**config.mk**
```make
export PLATFORM = asap7
export DESIGN_NAME = gray_mem_arbiter
export DESIGN_NICKNAME = d
export VERILOG_FILES = /design/src/rtl/gray_mem_arbiter.sv
export SDC_FILE = /design/constraint.sdc
export NUM_CORES = 1
export LEC_CHECK = 0
export CAP_MARGIN = 20
export CELL_PAD_IN_SITES_DETAIL_PLACEMENT = 0
export CELL_PAD_IN_SITES_GLOBAL_PLACEMENT = 1
export CORE_UTILIZATION = 50
export CORNER = BC
export CTS_BUF_LIST = BUFx4_ASAP7_75t_R BUFx8_ASAP7_75t_R
export CTS_CLUSTER_SIZE = 16
export DETAILED_ROUTE_END_ITERATION = 8
export DONT_BUFFER_PORTS = 1
export GPL_ROUTABILITY_DRIVEN = 0
export PLACE_DENSITY_LB_ADDON = 0.1
export RECOVER_POWER = 50
export SYNTH_ARGS = -nofsm -noshare
export SYNTH_HDL_FRONTEND = slang
export SYNTH_SLANG_ARGS = --single-unit
```
**constraint.sdc**
```tcl
# times in ps, capacitances in fF
create_clock -name clk -period 300 [get_ports clk]
set_clock_uncertainty 5 [all_clocks]
set_input_delay 30 -clock clk [delete_from_list [all_inputs] [get_ports clk]]
set_output_delay 30 -clock clk [all_outputs]
set_load 2 [all_outputs]
```
**src/rtl/gray_mem_arbiter.sv**
```systemverilog
// Two-requester read arbiter for the 64x8 gray image memory.
// Round-robin with bounded burst lock; a tag pipe routes each returned byte to its requester.
module gray_mem_arbiter #(
  parameter int MAX_LOCK = 8,
  parameter int ADDR_W   = 6,
  parameter int DATA_W   = 8
) (
  input  logic              clk,
  input  logic              reset,
  input  logic              a_req,
  input  logic [ADDR_W-1:0] a_addr,
  input  logic              a_lock,
  output logic              a_gnt,
  output logic              a_rvalid,
  output logic [DATA_W-1:0] a_rdata,
  input  logic              b_req,
  input  logic [ADDR_W-1:0] b_addr,
  input  logic              b_lock,
  output logic              b_gnt,
  output logic              b_rvalid,
  output logic [DATA_W-1:0] b_rdata,
  output logic              gray_req,
  output logic [ADDR_W-1:0] gray_addr,
  input  logic [DATA_W-1:0] gray_data
);
  localparam logic [1:0] IDLE  = 2'd0;
  localparam logic [1:0] OWN_A = 2'd1;
  localparam logic [1:0] OWN_B = 2'd2;
  localparam logic [3:0] LOCK_MAX = 4'(MAX_LOCK);
  localparam int STAGES = 1;

  logic [1:0]      owner;
  logic            rr_ptr;     // 0: A wins next tie, 1: B wins next tie
  logic [3:0]      lock_cnt;
  logic [STAGES:0] vld_pipe;
  logic [STAGES:0] id_pipe;    // 0: A, 1: B
  logic            win_b, acc, cur_lock, same_owner;

  // A locked owner keeps the port unless it has used up its burst while the other side waits.
  always_comb begin
    win_b = 1'b0;
    if (owner == OWN_A && a_lock && a_req)
      win_b = b_req && (lock_cnt == LOCK_MAX);
    else if (owner == OWN_B && b_lock && b_req)
      win_b = !(a_req && (lock_cnt == LOCK_MAX));
    else if (a_req && b_req)
      win_b = rr_ptr;
    else
      win_b = b_req;
  end

  assign a_gnt      = reset && a_req && !win_b;
  assign b_gnt      = reset && b_req && win_b;
  assign acc        = a_gnt || b_gnt;
  assign cur_lock   = b_gnt ? b_lock : a_lock;
  assign same_owner = b_gnt ? (owner == OWN_B) : (owner == OWN_A);

  always_ff @(posedge clk or negedge reset) begin
    if (!reset) begin
      owner    <= IDLE;
      rr_ptr   <= 1'b0;
      lock_cnt <= '0;
    end else begin
      owner <= acc ? (b_gnt ? OWN_B : OWN_A) : IDLE;
      if (acc) rr_ptr <= !b_gnt;
      if (!acc || !cur_lock)      lock_cnt <= '0;
      else if (!same_owner)       lock_cnt <= 4'd1;
      else if (lock_cnt != LOCK_MAX) lock_cnt <= lock_cnt + 4'd1;
    end
  end

  always_ff @(posedge clk or negedge reset) begin
    if (!reset) begin
      gray_req  <= 1'b0;
      gray_addr <= '0;
      vld_pipe  <= '0;
      id_pipe   <= '0;
      a_rvalid  <= 1'b0;
      b_rvalid  <= 1'b0;
      a_rdata   <= '0;
      b_rdata   <= '0;
    end else begin
      gray_req <= acc;
      if (acc) gray_addr <= b_gnt ? b_addr : a_addr;
      vld_pipe <= {vld_pipe[STAGES-1:0], acc};
      id_pipe  <= {id_pipe[STAGES-1:0], b_gnt};
      // vld_pipe[STAGES] lines up with the cycle the memory drives gray_data.
      a_rvalid <= vld_pipe[STAGES] && !id_pipe[STAGES];
      b_rvalid <= vld_pipe[STAGES] &&  id_pipe[STAGES];
      if (vld_pipe[STAGES] && !id_pipe[STAGES]) a_rdata <= gray_data;
      if (vld_pipe[STAGES] &&  id_pipe[STAGES]) b_rdata <= gray_data;
    end
  end
endmodule

```
**After elaboration in Yosys (flattened, before gate mapping)**

Index checks and enable logic that the tools add are counted.

- ROM bits: 0
- Logic and storage cells: 49
- Latch bits: 0
- Memory bits (writable): 0
- Input bits: 26
- Flip-flop bits (word level): 36
- Output and inout bits: 27
- Memories: 0

- Multiply operators: 0
- $add $sub $neg: 1
- Div/mod/pow operators: 0
- Mux-type cells: 11
- Reduce and logical (&&, ||, !) cells: 21
- Bitwise logic cells: 0
- Shift-type cells: 0
- Equal/unequal tests: 5
- Order comparisons: 0

Operator list:

| kind | number |
|---|---|
| logical AND 1 bit | 13 |
| 2-to-1 mux 4 bit | 3 |
| zero test 1 bit | 6 |
| 2-to-1 mux 6 bit | 1 |
| 2-to-1 mux 1 bit | 5 |
| adder 4 x 1 -> 4 bit (second input constant) | 1 |
| == test 4 bit (second input constant) | 1 |
| 2-to-1 mux 2 bit | 2 |
| != test 4 bit (second input constant) | 1 |
| != test 3 x 1 -> 1 bit (second input constant) | 1 |
| == test 2 x 1 -> 1 bit (second input constant) | 1 |
| == test 2 bit (second input constant) | 1 |
| logical OR 1 bit | 2 |

**Depth between registers and ports, before layout**

Gate-level depths: netlist of the first run.

- Word-level depth: 11
- Gate-level depth with buffers: 7
- Mapped depth without buffers: 7

**Least setup slack after synthesis of the first run**

No wires, ideal clock.

- Path kind: reg-to-reg
- Start point: reg lock_cnt[0]
- End point: reg lock_cnt[2]
- Data required time: 280.1 ps
- Clock period less this slack: 205.0 ps
- Data arrival time: 185.0 ps
- Buffers on the path: 0
- Setup time: 14.9 ps
- Setup slack: 95.0 ps
- Stages on the path, launching flop included: 6
- Path through: DFFASRHQNx1 AND4x2 AOI21x1 OAI21x1 AO22x1 AND4x1

- Cells in the longest elaborated chain, start to end: 11
- Elaborated cells between the ends (all ways): 21
- Classes of those cells: 1 x add/sub; 3 x eq/ne; 7 x mux; 10 x reduce/logical

Ends and longest elaborated chain:

| what | RTL line | text |
|---|---|---|
| from (decl) | 34 | `logic [3:0] lock_cnt;` |
| from (signal assigned) | 68 | `else if (lock_cnt != LOCK_MAX) lock_cnt <= lock_cnt + 4'd1;` |
| == test 4 bit | 43, 45 |  |
| logical AND 1 bit | 45 | `win_b = !(a_req && (lock_cnt == LOCK_MAX));` |
| zero test 1 bit | 45 |  |
| 2-to-1 mux 1 bit | 44 | `else if (owner == OWN_B && b_lock && b_req)` |
| 2-to-1 mux 1 bit | 42 | `if (owner == OWN_A && a_lock && a_req)` |
| zero test 1 bit | 52 | `assign a_gnt = reset && a_req && !win_b;` |
| logical AND 1 bit | 52 |  |
| logical OR 1 bit | 54 | `assign acc = a_gnt \|\| b_gnt;` |
| zero test 1 bit | 66 | `if (!acc \|\| !cur_lock) lock_cnt <= '0;` |
| logical OR 1 bit | 66 |  |
| != test 3 x 1 -> 1 bit (no line) or 2-to-1 mux 4 bit (tied branches) | -- |  |

Several ways; a longest one is shown, not always the timed one. The select of a mux whose other input is x is not followed.
A chain may end at the register's enable or synchronous reset.

**Final worst setup path of the first run**

- Start point: reg owner[0]
- End point: out a_gnt

- Cells in the longest elaborated chain, start to end: 7
- Elaborated cells between the ends (all ways): 10
- Classes of those cells: 2 x eq/ne; 2 x mux; 6 x reduce/logical

Ends and longest elaborated chain:

| what | RTL line | text |
|---|---|---|
| from (decl) | 32 | `logic [1:0] owner;` |
| from (signal assigned) | 64 | `owner <= acc ? (b_gnt ? OWN_B : OWN_A) : IDLE;` |
| == test 2 bit | 44 |  |
| logical AND 1 bit (2 in a row) | 44 |  |
| 2-to-1 mux 1 bit | 44 |  |
| 2-to-1 mux 1 bit * | 42 |  |
| zero test 1 bit * | 52 |  |
| logical AND 1 bit * | 52 |  |
| to (decl) | 13 | `output logic a_gnt,` |

Mark *: on every way between the ends. The rest lies on a longest branch, timed or not.

==> reports/metrics.cfg, run 1 <==
[status]
outcome = complete, no violations

[logic_synthesis]
ys_seq_elements = 34
yosys.area.top_type = DFFASRHQNx1
synth_compound_area_share_pct = 18.3
synth-simple-area-share_pct = 17.2
synth_cells = 159
ys_seq_area_share_pct = 55.2
synth_comb_area_leader = compound AO/OA/AOI/OAI gates
ys_types = 28
netlist_area_um2 = 23.4
synth_area_per_cell_um2 = 0.147
synth-xor-area-share_pct = 1.37
synthTopCellsByArea = DFFASRHQNx1 (55%), INVx1 (6.4%), AO21x1 (5.2%)
yosys_warnings = 1
ys.flop_type = DFFASRHQNx1
yosysTopAreaCellShare_pct = 55.2
synthArstFlopShare_pct = 100
synth_top_cells_by_count = DFFASRHQNx1 (34), INVx1 (34), AO21x1 (14)
synth-adder-area-share_pct = 0

[global_route]
grtUsageTotal_pct = 7.13
grt_pass1_wl_um = 698
gr-total-overflow = 0
first_global_vias = 1572
grt_max_degree = 36

[routing]
initialDrtViolationCount = 24
drt_pass1_iterations = 3
via_per_inst = 5.83
totalWireLength_um = 423
drc = 0
routedWlPerCell_um = 1.57
routed-via-count = 1567
drtAntennaViolNets = 0

[clock_tree]
cts.clk_slew.worst_paths_ps = 18
numClockSinks = 34
cts_tree = built
post-cts-setup-buffer-count = 0
cts.path.max_buffers = 2
cts-buffers-inserted = 5
clockRootBuffer = BUFx4
cts.htree.levels = 2
clk_latency_ps = 40

[cells_and_area]
drive_gt1_share_pct = 28.8
syn_to_final_growth_pct = 21.9
nets = 244
antenna-diode-count = 0
fin_util_pct = 62.0
fill_cells = 254

[pwr]
power_frac_comb_pct = 25.4
pwr-share-seq_pct = 45.3
p_clk_share_pct = 29.3
p_switching_w = 0.000130
ir_worst_vdd_mv = 3.10
p_sw_share_pct = 32.7
leakage_nw = 12.0
p_int_w = 0.000267
power_density_mw_per_mm2 = 13900

[sta]
setup_ws_ps = 53.3
rsz0062_at_grt = false
drv_slew = 0
tightest_slew_ps = 114
fmax_mhz = 4050
period_share_pct = 82.2
post-route-min-period_ps = 247
setup_violations = 0
timing.setup.tns_ps = 0
relSlewSlack_pct = 64.4
hold_violations = 0

[worst_setup_path]
arrival_ps = 212
start_kind = flop
reg2reg_slack_ps = 80
worstPathRequired_ps = 265
critPathKind = reg2out
rr_startpoint = owner[0]
slowest_delay_ps = 57
setup.worst_path.end = a_gnt
end_kind = output port
path_cells = INVx1, OA31x2, AO21x1, AOI21x1, OR3x1, INVx1
slowest_stage = DFFASRHQNx1
reg2regPathDepth = 6
crit_top_cell = INVx1
cp_max_fo = 6
r2r_end = lock_cnt[2]
critical_path.startpoint = owner[0]

[floorplan]
dieArea_um2 = 78.0
rows = 25
io_pins = 53
dieWidth_um = 8.83
die_h_um = 8.83
start_util_pct = 50.9
core_region_area_um2 = 45.9

[placement]
pre_cts_ws_ps = 82.1
numPortBuffers = 0
dp_hpwl_um = 309

[min_path]
hold_class = in2async

[flow_run]
maxCapViolCount = 0

## sequential cells by signal (all words and copies together), names as in the netlist
name       cells
vld_pipe       2
gray_addr      6
lock_cnt       4
owner          1
a_rdata        8
rr_ptr         1
id_pipe        2
b_rvalid       1
a_rvalid       1
b_rdata        8
## power by group through the flow
stage	clock network (W)	logic, W	registers, W
2_1_floorplan	0	0.0000800	0.000182
3_3_place_gp	0	0.0000863	0.000183
3_5_place_dp	0	0.0000869	0.000183
4_1_cts	0.000118	0.000100	0.000180
5_1_grt	0.000122	0.000106	0.000181
6_report	0.000116	0.000101	0.000180
## layout make-up
type                            instances  area (µm²)  share of cell area, %
Sequential cell                        34        12.9                   45.3
Clock inverter                          2       0.146                  0.512
Multi-Input combinational cell         86        8.60                   30.2
Timing Repair Buffer                   20        1.46                   5.12
Clock buffer                            6       0.685                   2.41
Tie cell                               34        1.49                   5.22
Tap cell                               50        1.46                   5.12
Inverter                               37        1.75                   6.14
## kinds of logic (layout without fill, tap and decap cells)
family          count (synthesis)  in the layout
xor+xnor                        2              2
flops                          34             34
simple gates                   45             45
other cells                     1             34
buf+inv                        38             65
compound gates                 39             39
## metrics by stage
| stage | hold WS [ps] | instance area [µm²] | cells | power, W |
|---|---|---|---|---|
| 2_1_floorplan | 8.10 | 24.8 | 192 | 0.000262 |
| 5_1_grt | 1.01 | 28.5 | 269 | 0.000410 |
| 3_3_place_gp | 8.94 | 26.2 | 241 | 0.000270 |
| 4_1_cts | 0.888 | 28.3 | 267 | 0.000398 |
| 3_5_place_dp | 8.99 | 26.2 | 241 | 0.000270 |
| 6_report | 0.481 | 28.5 | 269 | 0.000397 |
## placed cells by master (no fill, tap or decap), drive strengths merged
master,n
INV,39
DFFASRHQN,34
TIEHI,34
BUF,26
AO21,14
OR3,11
NOR2,9
OA211,8
AND2,8
OR2,7
OA21,5
OAI21,4
NAND2,3
AOI21,3
AND3,3
AND4,3
OA31,1
OR4,1
AOI211,1
AO32,1
AO22,1
XNOR2,1
XOR2,1
AOI22,1
## layer usage
metal  GRT usage (%)  vias up  wire length (µm)
M7                 0        -                 0
M2              14.5      839               146
M5              2.29        0                23
M6                 0        0                 0
M3              14.4      102               203
M1                 -      596                 -
M4              3.73       30                49
## worst min-delay path by stage
stage / startpoint / end / cells past startpoint
after floorplan: reset / a_rdata[0] / 0
after global placement: reset / lock_cnt[1] / 0
after detailed placement: reset / lock_cnt[1] / 0
after CTS: gray_data[6] / b_rdata[6] / 2
after global routing: a_addr[0] / gray_addr[0] / 2
final: reset / b_rdata[6] / 1
## repair_timing
item / in CTS / in global routing
endpoints found under the hold margin: 53 / 2
hold buffers: 18 / 2
resized for setup: 0 / 0
## critical path, delay by kind of cell, from the launching register on
kind	cells	cell delay, ps
buffers and inverters	2	32
AND/OR/NAND/NOR	1	28
AO/OA/AOI/OAI	3	54
flip-flops	1	57
Note: power is estimated with default switching activity, not from simulation.
==> run 2: changes to the inputs <==
- ABC_AREA: unset -> 1
- CORE_UTILIZATION: 50 -> 46
- clock period: 300 -> 220 ps (I/O delays scaled with it)
==> reports/metrics.cfg, run 2 <==
[global_route]
first_global_vias = 1918  ; +22%
grt_pass1_wl_um = 865  ; +24%
gr-total-overflow = 0  ; unchanged
grtUsageTotal_pct = 7.81  ; +0.69 points
grt_max_degree = 35  ; -2.8%

[sta]
period_share_pct = 106
timing.setup.tns_ps = -69.4  ; -69.4 ps
fmax_mhz = 4300
tightest_slew_ps = 111  ; -2.44 ps
setup_ws_ps = -12.6  ; -65.9 ps
holdWs_ps = 0.236  ; -0.245 ps
rsz0062_at_grt = true
drv_slew = 0  ; unchanged
post-route-min-period_ps = 233
setup_violations = 11  ; +11
relSlewSlack_pct = 65.2  ; +0.76 points
hold_violations = 0  ; unchanged

[cells_and_area]
fill_cells = 274  ; +7.9%
largestRegisters = a_rdata x8, b_rdata x8, gray_addr x6
final_cell_count_no_fill = 351  ; +30%
syn_to_final_growth_pct = 39.6
antenna-diode-count = 0  ; unchanged
final_cell_mix = BUFx2 (68), DFFASRHQNx1 (34), TIEHIx1 (34)
nets = 322  ; +32%
final_common_cell = BUFx2
drive_gt1_share_pct = 38.7  ; +10 points

[logic_synthesis]
ys_seq_elements = 34  ; unchanged
ys_types = 22  ; -21%
yosysMostFrequentCell = INVx1
synth_area_per_cell_um2 = 0.146  ; -0.52%
ys.flop_type = DFFASRHQNx1
yosysTopAreaCellShare_pct = 50.4  ; -4.8 points
yosys.area.top_type = DFFASRHQNx1
netlist_area_um2 = 25.6  ; +9.5%
yosys_warnings = 1  ; unchanged
ys_seq_area_share_pct = 50.4  ; -4.8 points
synth_cells = 175  ; +10%
synthArstFlopShare_pct = 100  ; unchanged
synth_top_cells_by_count = INVx1 (35), DFFASRHQNx1 (34), NOR2x1 (30)
synthTopCellsByArea = DFFASRHQNx1 (50%), NOR2x1 (10%), INVx1 (6.0%)

[placement]
place_inst = 262  ; +8.7%
numPortBuffers = 0  ; unchanged
pre_cts_ws_ps = 3.64  ; -78.5 ps
dp_hpwl_um = 349  ; +13%

[floorplan]
io_pins = 53  ; unchanged
start_util_pct = 47.4  ; -3.4 points
core_region_area_um2 = 53.9  ; +17%
dieArea_um2 = 89.4  ; +15%
dieWidth_um = 9.46  ; +7.0%
rows = 27  ; +8.0%
die_h_um = 9.46  ; +7.0%

[pwr]
power_density_mw_per_mm2 = 17900  ; +28%
leakage_nw = 17.1  ; +42%
p_int_w = 0.000402  ; +50%
p_clk_share_pct = 23.7  ; -5.6 points
power_frac_comb_pct = 32.7  ; +7.3 points
p_switching_w = 0.000237  ; +82%
p_sw_share_pct = 37.1  ; +4.4 points
ir_worst_vdd_mv = 4.51  ; +45%
pwr-share-seq_pct = 43.6  ; -1.7 points

[clock_tree]
clk_latency_ps = 41  ; about the same
cts.htree.levels = 2  ; unchanged
cts_tree = built
clockRootBuffer = BUFx4
cts-buffers-inserted = 5  ; unchanged
cts.clk_slew.worst_paths_ps = 17  ; about the same
numClockSinks = 34  ; unchanged
cts.path.max_buffers = 2  ; unchanged

[min_path]
hold_path_end = b_rdata[5]
holdCritStartpoint = gray_data[5]
hold_class = in2reg
min_path_cells = 3

[worst_setup_path]
start_kind = flop
rr_startpoint = id_pipe[0]
slowest_delay_ps = 57  ; about the same
slowest_stage = DFFASRHQNx1
reg2reg_slack_ps = -9  ; -89 ps
path_cells = NAND2x2, NOR2x2, BUFx3, AOI21x1, AOI21x1, NAND2x2, INVx4
reg2regPathDepth = 11  ; +5
cp_max_fo = 8  ; +2
worstPathRequired_ps = 193  ; -72 ps
critical_path.startpoint = id_pipe[0]
path_delay_family = flip-flops
r2r_end = lock_cnt[2]
arrival_ps = 206  ; -6 ps
end_kind = output port
path_buf_inv = 2  ; unchanged
critPathKind = reg2out

[routing]
drc = 0  ; unchanged
drt_pass1_iterations = 2  ; -1
via_per_inst = 5.45  ; -6.4%
totalWireLength_um = 546  ; +29%
routed-via-count = 1913  ; +22%
drtAntennaViolNets = 0  ; unchanged
initialDrtViolationCount = 36  ; +50%
routedWlPerCell_um = 1.56  ; -1.1%

[flow_run]
maxCapViolCount = 0  ; unchanged

[status]
violations = setup timing
outcome = complete, but fails checks

-- run 2: area by class of cell --
class	instances	area, µm²	share of cell area [%]
Inverter	40	1.92	5.39
Tap cell	54	1.57	4.41
Clock inverter	3	0.248	0.694
Timing Repair Buffer	84	6.59	18.5
Clock buffer	5	0.510	1.43
Tie cell	34	1.49	4.16
Sequential cell	34	12.9	36.1
Multi-Input combinational cell	97	10.5	29.4
-- run 2: what timing repair did --
action                                  in CTS  in global routing
pin swaps                                    7                  9
hold buffers                                65                  3
endpoints found under the setup margin       2                 13
gates cloned                                 0                  0
setup buffers                                6                  7
hold endpoints to repair                    61                  3
gates resized for setup                      8                  3
-- run 2: worst max path at each step --
stage                  end  slack, ps  cells past startpoint
2_1_floorplan  lock_cnt[1]          1                      9
3_3_place_gp   lock_cnt[2]          8                      9
3_5_place_dp   lock_cnt[2]          4                      9
4_1_cts              b_gnt        -15                      8
5_1_grt              a_gnt        -19                      7
6_report             a_gnt        -13                      7
-- run 2: through the flow --
stage,cell area (µm²),util [%],total power (W)
3_5_place_dp,28.6,53.0,0.000433
3_3_place_gp,28.6,53.0,0.000431
5_1_grt,35.7,66.2,0.000657
2_1_floorplan,27.0,-,0.000418
6_report,35.7,66.2,0.000638
4_1_cts,34.8,64.5,0.000631
-- run 2: metal layers --
layer,GRT usage (%),up-vias,wire (µm)
M2,14.3,1031,176
M7,0,-,0
M4,3.56,31,53
M6,0,0,0
M1,-,739,-
M3,17.6,112,292
M5,2.42,0,23
-- run 2: cells by family (layout without fill, tap and decap cells) --
| kind of cell | count (synthesis) | count (layout) | synth area share [%] |
|---|---|---|---|
| AOI/OAI and AO/OA | 37 | 37 | 15.6 |
| xor gates and xnor gates | 2 | 2 | 1.25 |
| buffers and inverters | 43 | 132 | 8.44 |
| DFF | 34 | 34 | 50.4 |
| other | 1 | 34 | 0.171 |
| and+or+nand+nor | 58 | 58 | 24.2 |
-- run 2: worst reg2reg max path: stages, from the launching register on --
cell and delay [ps]:
DFFASRHQNx1 56, INVx4 9, NAND2x2 11, NOR2x2 16, INVx3 8, AOI21x1 8, AOI21x1 22, NAND2x2 15
BUFx6f 17, NAND2x2 14, OAI21x1 22, NOR3x1 13
-- run 2: power groups by stage --
stage / logic [W] / registers [W] / clock network [W]
6_report: 0.000209 / 0.000278 / 0.000151
5_1_grt: 0.000218 / 0.000280 / 0.000159
4_1_cts: 0.000201 / 0.000278 / 0.000152
3_5_place_dp: 0.000152 / 0.000282 / 0
3_3_place_gp: 0.000150 / 0.000281 / 0
2_1_floorplan: 0.000140 / 0.000278 / 0
==> run 3: changes to the inputs <==
- ABC_AREA: 1 -> unset
- CORE_UTILIZATION: 46 -> 45
==> reports/metrics.cfg, run 3 (synthesis results as in run 1) <==
[min_path]
hold_path_end = gray_addr[4]
min_path_cells = 2  ; -1
holdCritStartpoint = b_addr[4]
hold_class = in2reg

[worst_setup_path]
reg2reg_slack_ps = 9  ; +18 ps
arrival_ps = 190  ; -15 ps
start_kind = flop
critPathKind = reg2out
reg2regPathDepth = 8  ; -3
rr_startpoint = id_pipe[0]
worstPathRequired_ps = 193  ; about the same
r2r_end = gray_addr[3]
end_kind = output port
cp_max_fo = 5  ; -3

[sta]
post-route-min-period_ps = 217  ; -15.3 ps
drv_slew = 0  ; unchanged
fmax_mhz = 4600  ; +7.0%
setup_violations = 0  ; -11
period_share_pct = 98.8  ; -6.9 points
holdWs_ps = 1.12  ; +0.889 ps
rsz0062_at_grt = true
setup_ws_ps = 2.68  ; +15.3 ps
hold_violations = 0  ; unchanged
tightest_slew_ps = 111  ; -0.396 ps
relSlewSlack_pct = 65.3  ; +0.12 points

[floorplan]
io_pins = 53  ; unchanged
dieArea_um2 = 84.7  ; -5.3%
core_region_area_um2 = 50.0  ; -7.2%
rows = 26  ; -3.7%
start_util_pct = 46.7  ; -0.74 points
dieWidth_um = 9.20  ; -2.7%
die_h_um = 9.20  ; -2.7%

[clock_tree]
cts.htree.levels = 2  ; unchanged
cts.path.max_buffers = 2  ; unchanged
cts.clk_slew.worst_paths_ps = 15  ; -2 ps
clk_latency_ps = 40  ; about the same
cts-buffers-inserted = 5  ; unchanged
numClockSinks = 34  ; unchanged
cts_tree = built
clockRootBuffer = BUFx4

[global_route]
grtUsageTotal_pct = 6.78  ; -1.0 points
grt_max_degree = 36  ; +2.9%
gr-total-overflow = 0  ; unchanged
first_global_vias = 1637  ; -15%
grt_pass1_wl_um = 735  ; -15%

[cells_and_area]
fill_cells = 288  ; +5.1%
drive_gt1_share_pct = 35.3  ; -3.4 points
final_cell_mix = DFFASRHQNx1 (34), TIEHIx1 (34), INVx1 (33)
nets = 264  ; -18%
syn_to_final_growth_pct = 29.0
fin_util_pct = 60.2  ; -6.0 points
antenna-diode-count = 0  ; unchanged
largestRegisters = a_rdata x8, b_rdata x8, gray_addr x6
finish.instance_area_um2 = 30.1  ; -16%

[pwr]
p_switching_w = 0.000176  ; -26%
ir_worst_vdd_mv = 3.63  ; -19%
power_density_mw_per_mm2 = 18100  ; +1.4%
p_clk_share_pct = 27.7  ; +4.0 points
p_sw_share_pct = 32.1  ; -5.0 points
total_power_w = 0.000546  ; -14%
pwr-share-seq_pct = 44.8  ; +1.2 points
power_frac_comb_pct = 27.5  ; -5.2 points
leakage_nw = 13.8  ; -20%
p_int_w = 0.000371  ; -7.7%

[placement]
place_area_um2 = 26.5  ; -7.2%
pre_cts_ws_ps = 9.55  ; +5.91 ps
dp_hpwl_um = 321  ; -8.2%
numPortBuffers = 0  ; unchanged

[status]
outcome = complete, no violations

[routing]
drc = 0  ; unchanged
routedWlPerCell_um = 1.55  ; -0.25%
routed-via-count = 1643  ; -14%
totalWireLength_um = 450  ; -18%
drtAntennaViolNets = 0  ; unchanged
initialDrtViolationCount = 46  ; +28%
drt_pass1_iterations = 2  ; unchanged
via_per_inst = 5.67  ; +4.0%

[flow_run]
maxCapViolCount = 0  ; unchanged

==> run 3: cell types whose count changed in the layout (fill, tap and decap cells not counted), moves of 5 or more <==
cell / before / now
OA211x2: 0 / 8
OAI22x1: 6 / 0
OR3x1: 0 / 11
AOI21x1: 9 / 3
OR2x2: 1 / 7
NOR2x1: 30 / 9
NAND2x2: 6 / 0
BUFx2: 68 / 27
AND2x2: 3 / 8
==> run 3: how the worst max path moves through the flow <==
stage | start | to | slack (ps) | cells after the start
after floorplan | lock_cnt[0] | lock_cnt[2] | 15 | 5
final | id_pipe[0] | a_gnt | 3 | 6
after detailed placement | id_pipe[0] | lock_cnt[2] | 10 | 6
after CTS | id_pipe[0] | a_gnt | -2 | 6
after global placement | id_pipe[0] | lock_cnt[2] | 13 | 6
after global routing | id_pipe[0] | a_gnt | -3 | 6
==> run 3: area by class of cell <==
class | count | area (µm²) | area share (%)
Tap cell | 52 | 1.52 | 5.03
Multi-Input combinational cell | 86 | 8.62 | 28.6
Clock inverter | 1 | 0.0729 | 0.242
Clock buffer | 6 | 0.685 | 2.27
Tie cell | 34 | 1.49 | 4.93
Timing Repair Buffer | 40 | 3.11 | 10.3
Sequential cell | 34 | 12.9 | 42.8
Inverter | 37 | 1.76 | 5.85
==> run 3: power by group through the flow <==
stage                     Clock (W)  Sequential (W)  Combinational (W)
after detailed placement          0        0.000249           0.000121
after CTS                  0.000153        0.000245           0.000144
after global routing       0.000160        0.000246           0.000158
final                      0.000151        0.000245           0.000150
after global placement            0        0.000249           0.000120
after floorplan                   0        0.000248           0.000109
==> run 3: critical path, stage by stage (launching register included) <==
cell and delay (ps):
DFFASRHQNx1 51, INVx4 9, OR4x1 29, OAI21x1 16, AOI21x1 8, OR3x1 25
INVx2 10
==> run 3: what timing repair did <==
item / in CTS / in global routing
endpoints found under the setup margin: 2 / 1
gates resized for setup: 2 / 0
hold buffers: 23 / 4
pin swaps: 1 / 6
hold endpoints to repair: 59 / 4
setup buffers: 2 / 8
==> run 3: per-layer routing <==
layer	share of wire (%)	vias up	GRT usage, %	routed length, µm
M1	-	635	-	-
M2	33	869	13.1	148
M3	49	112	13.7	222
M4	13	27	4.18	59
M5	4.2	0	2.29	19
M6	0	0	0	0
M7	0	-	0	0
==> run 3: through the flow <==
| step | instances | setup TNS (ps) |
|---|---|---|
| detailed placement | 246 | 0 |
| global route | 290 | -3.38 |
| CTS | 278 | -2.42 |
| finish | 290 | 0 |
| floorplan | 192 | 0 |
| global placement | 246 | 0 |
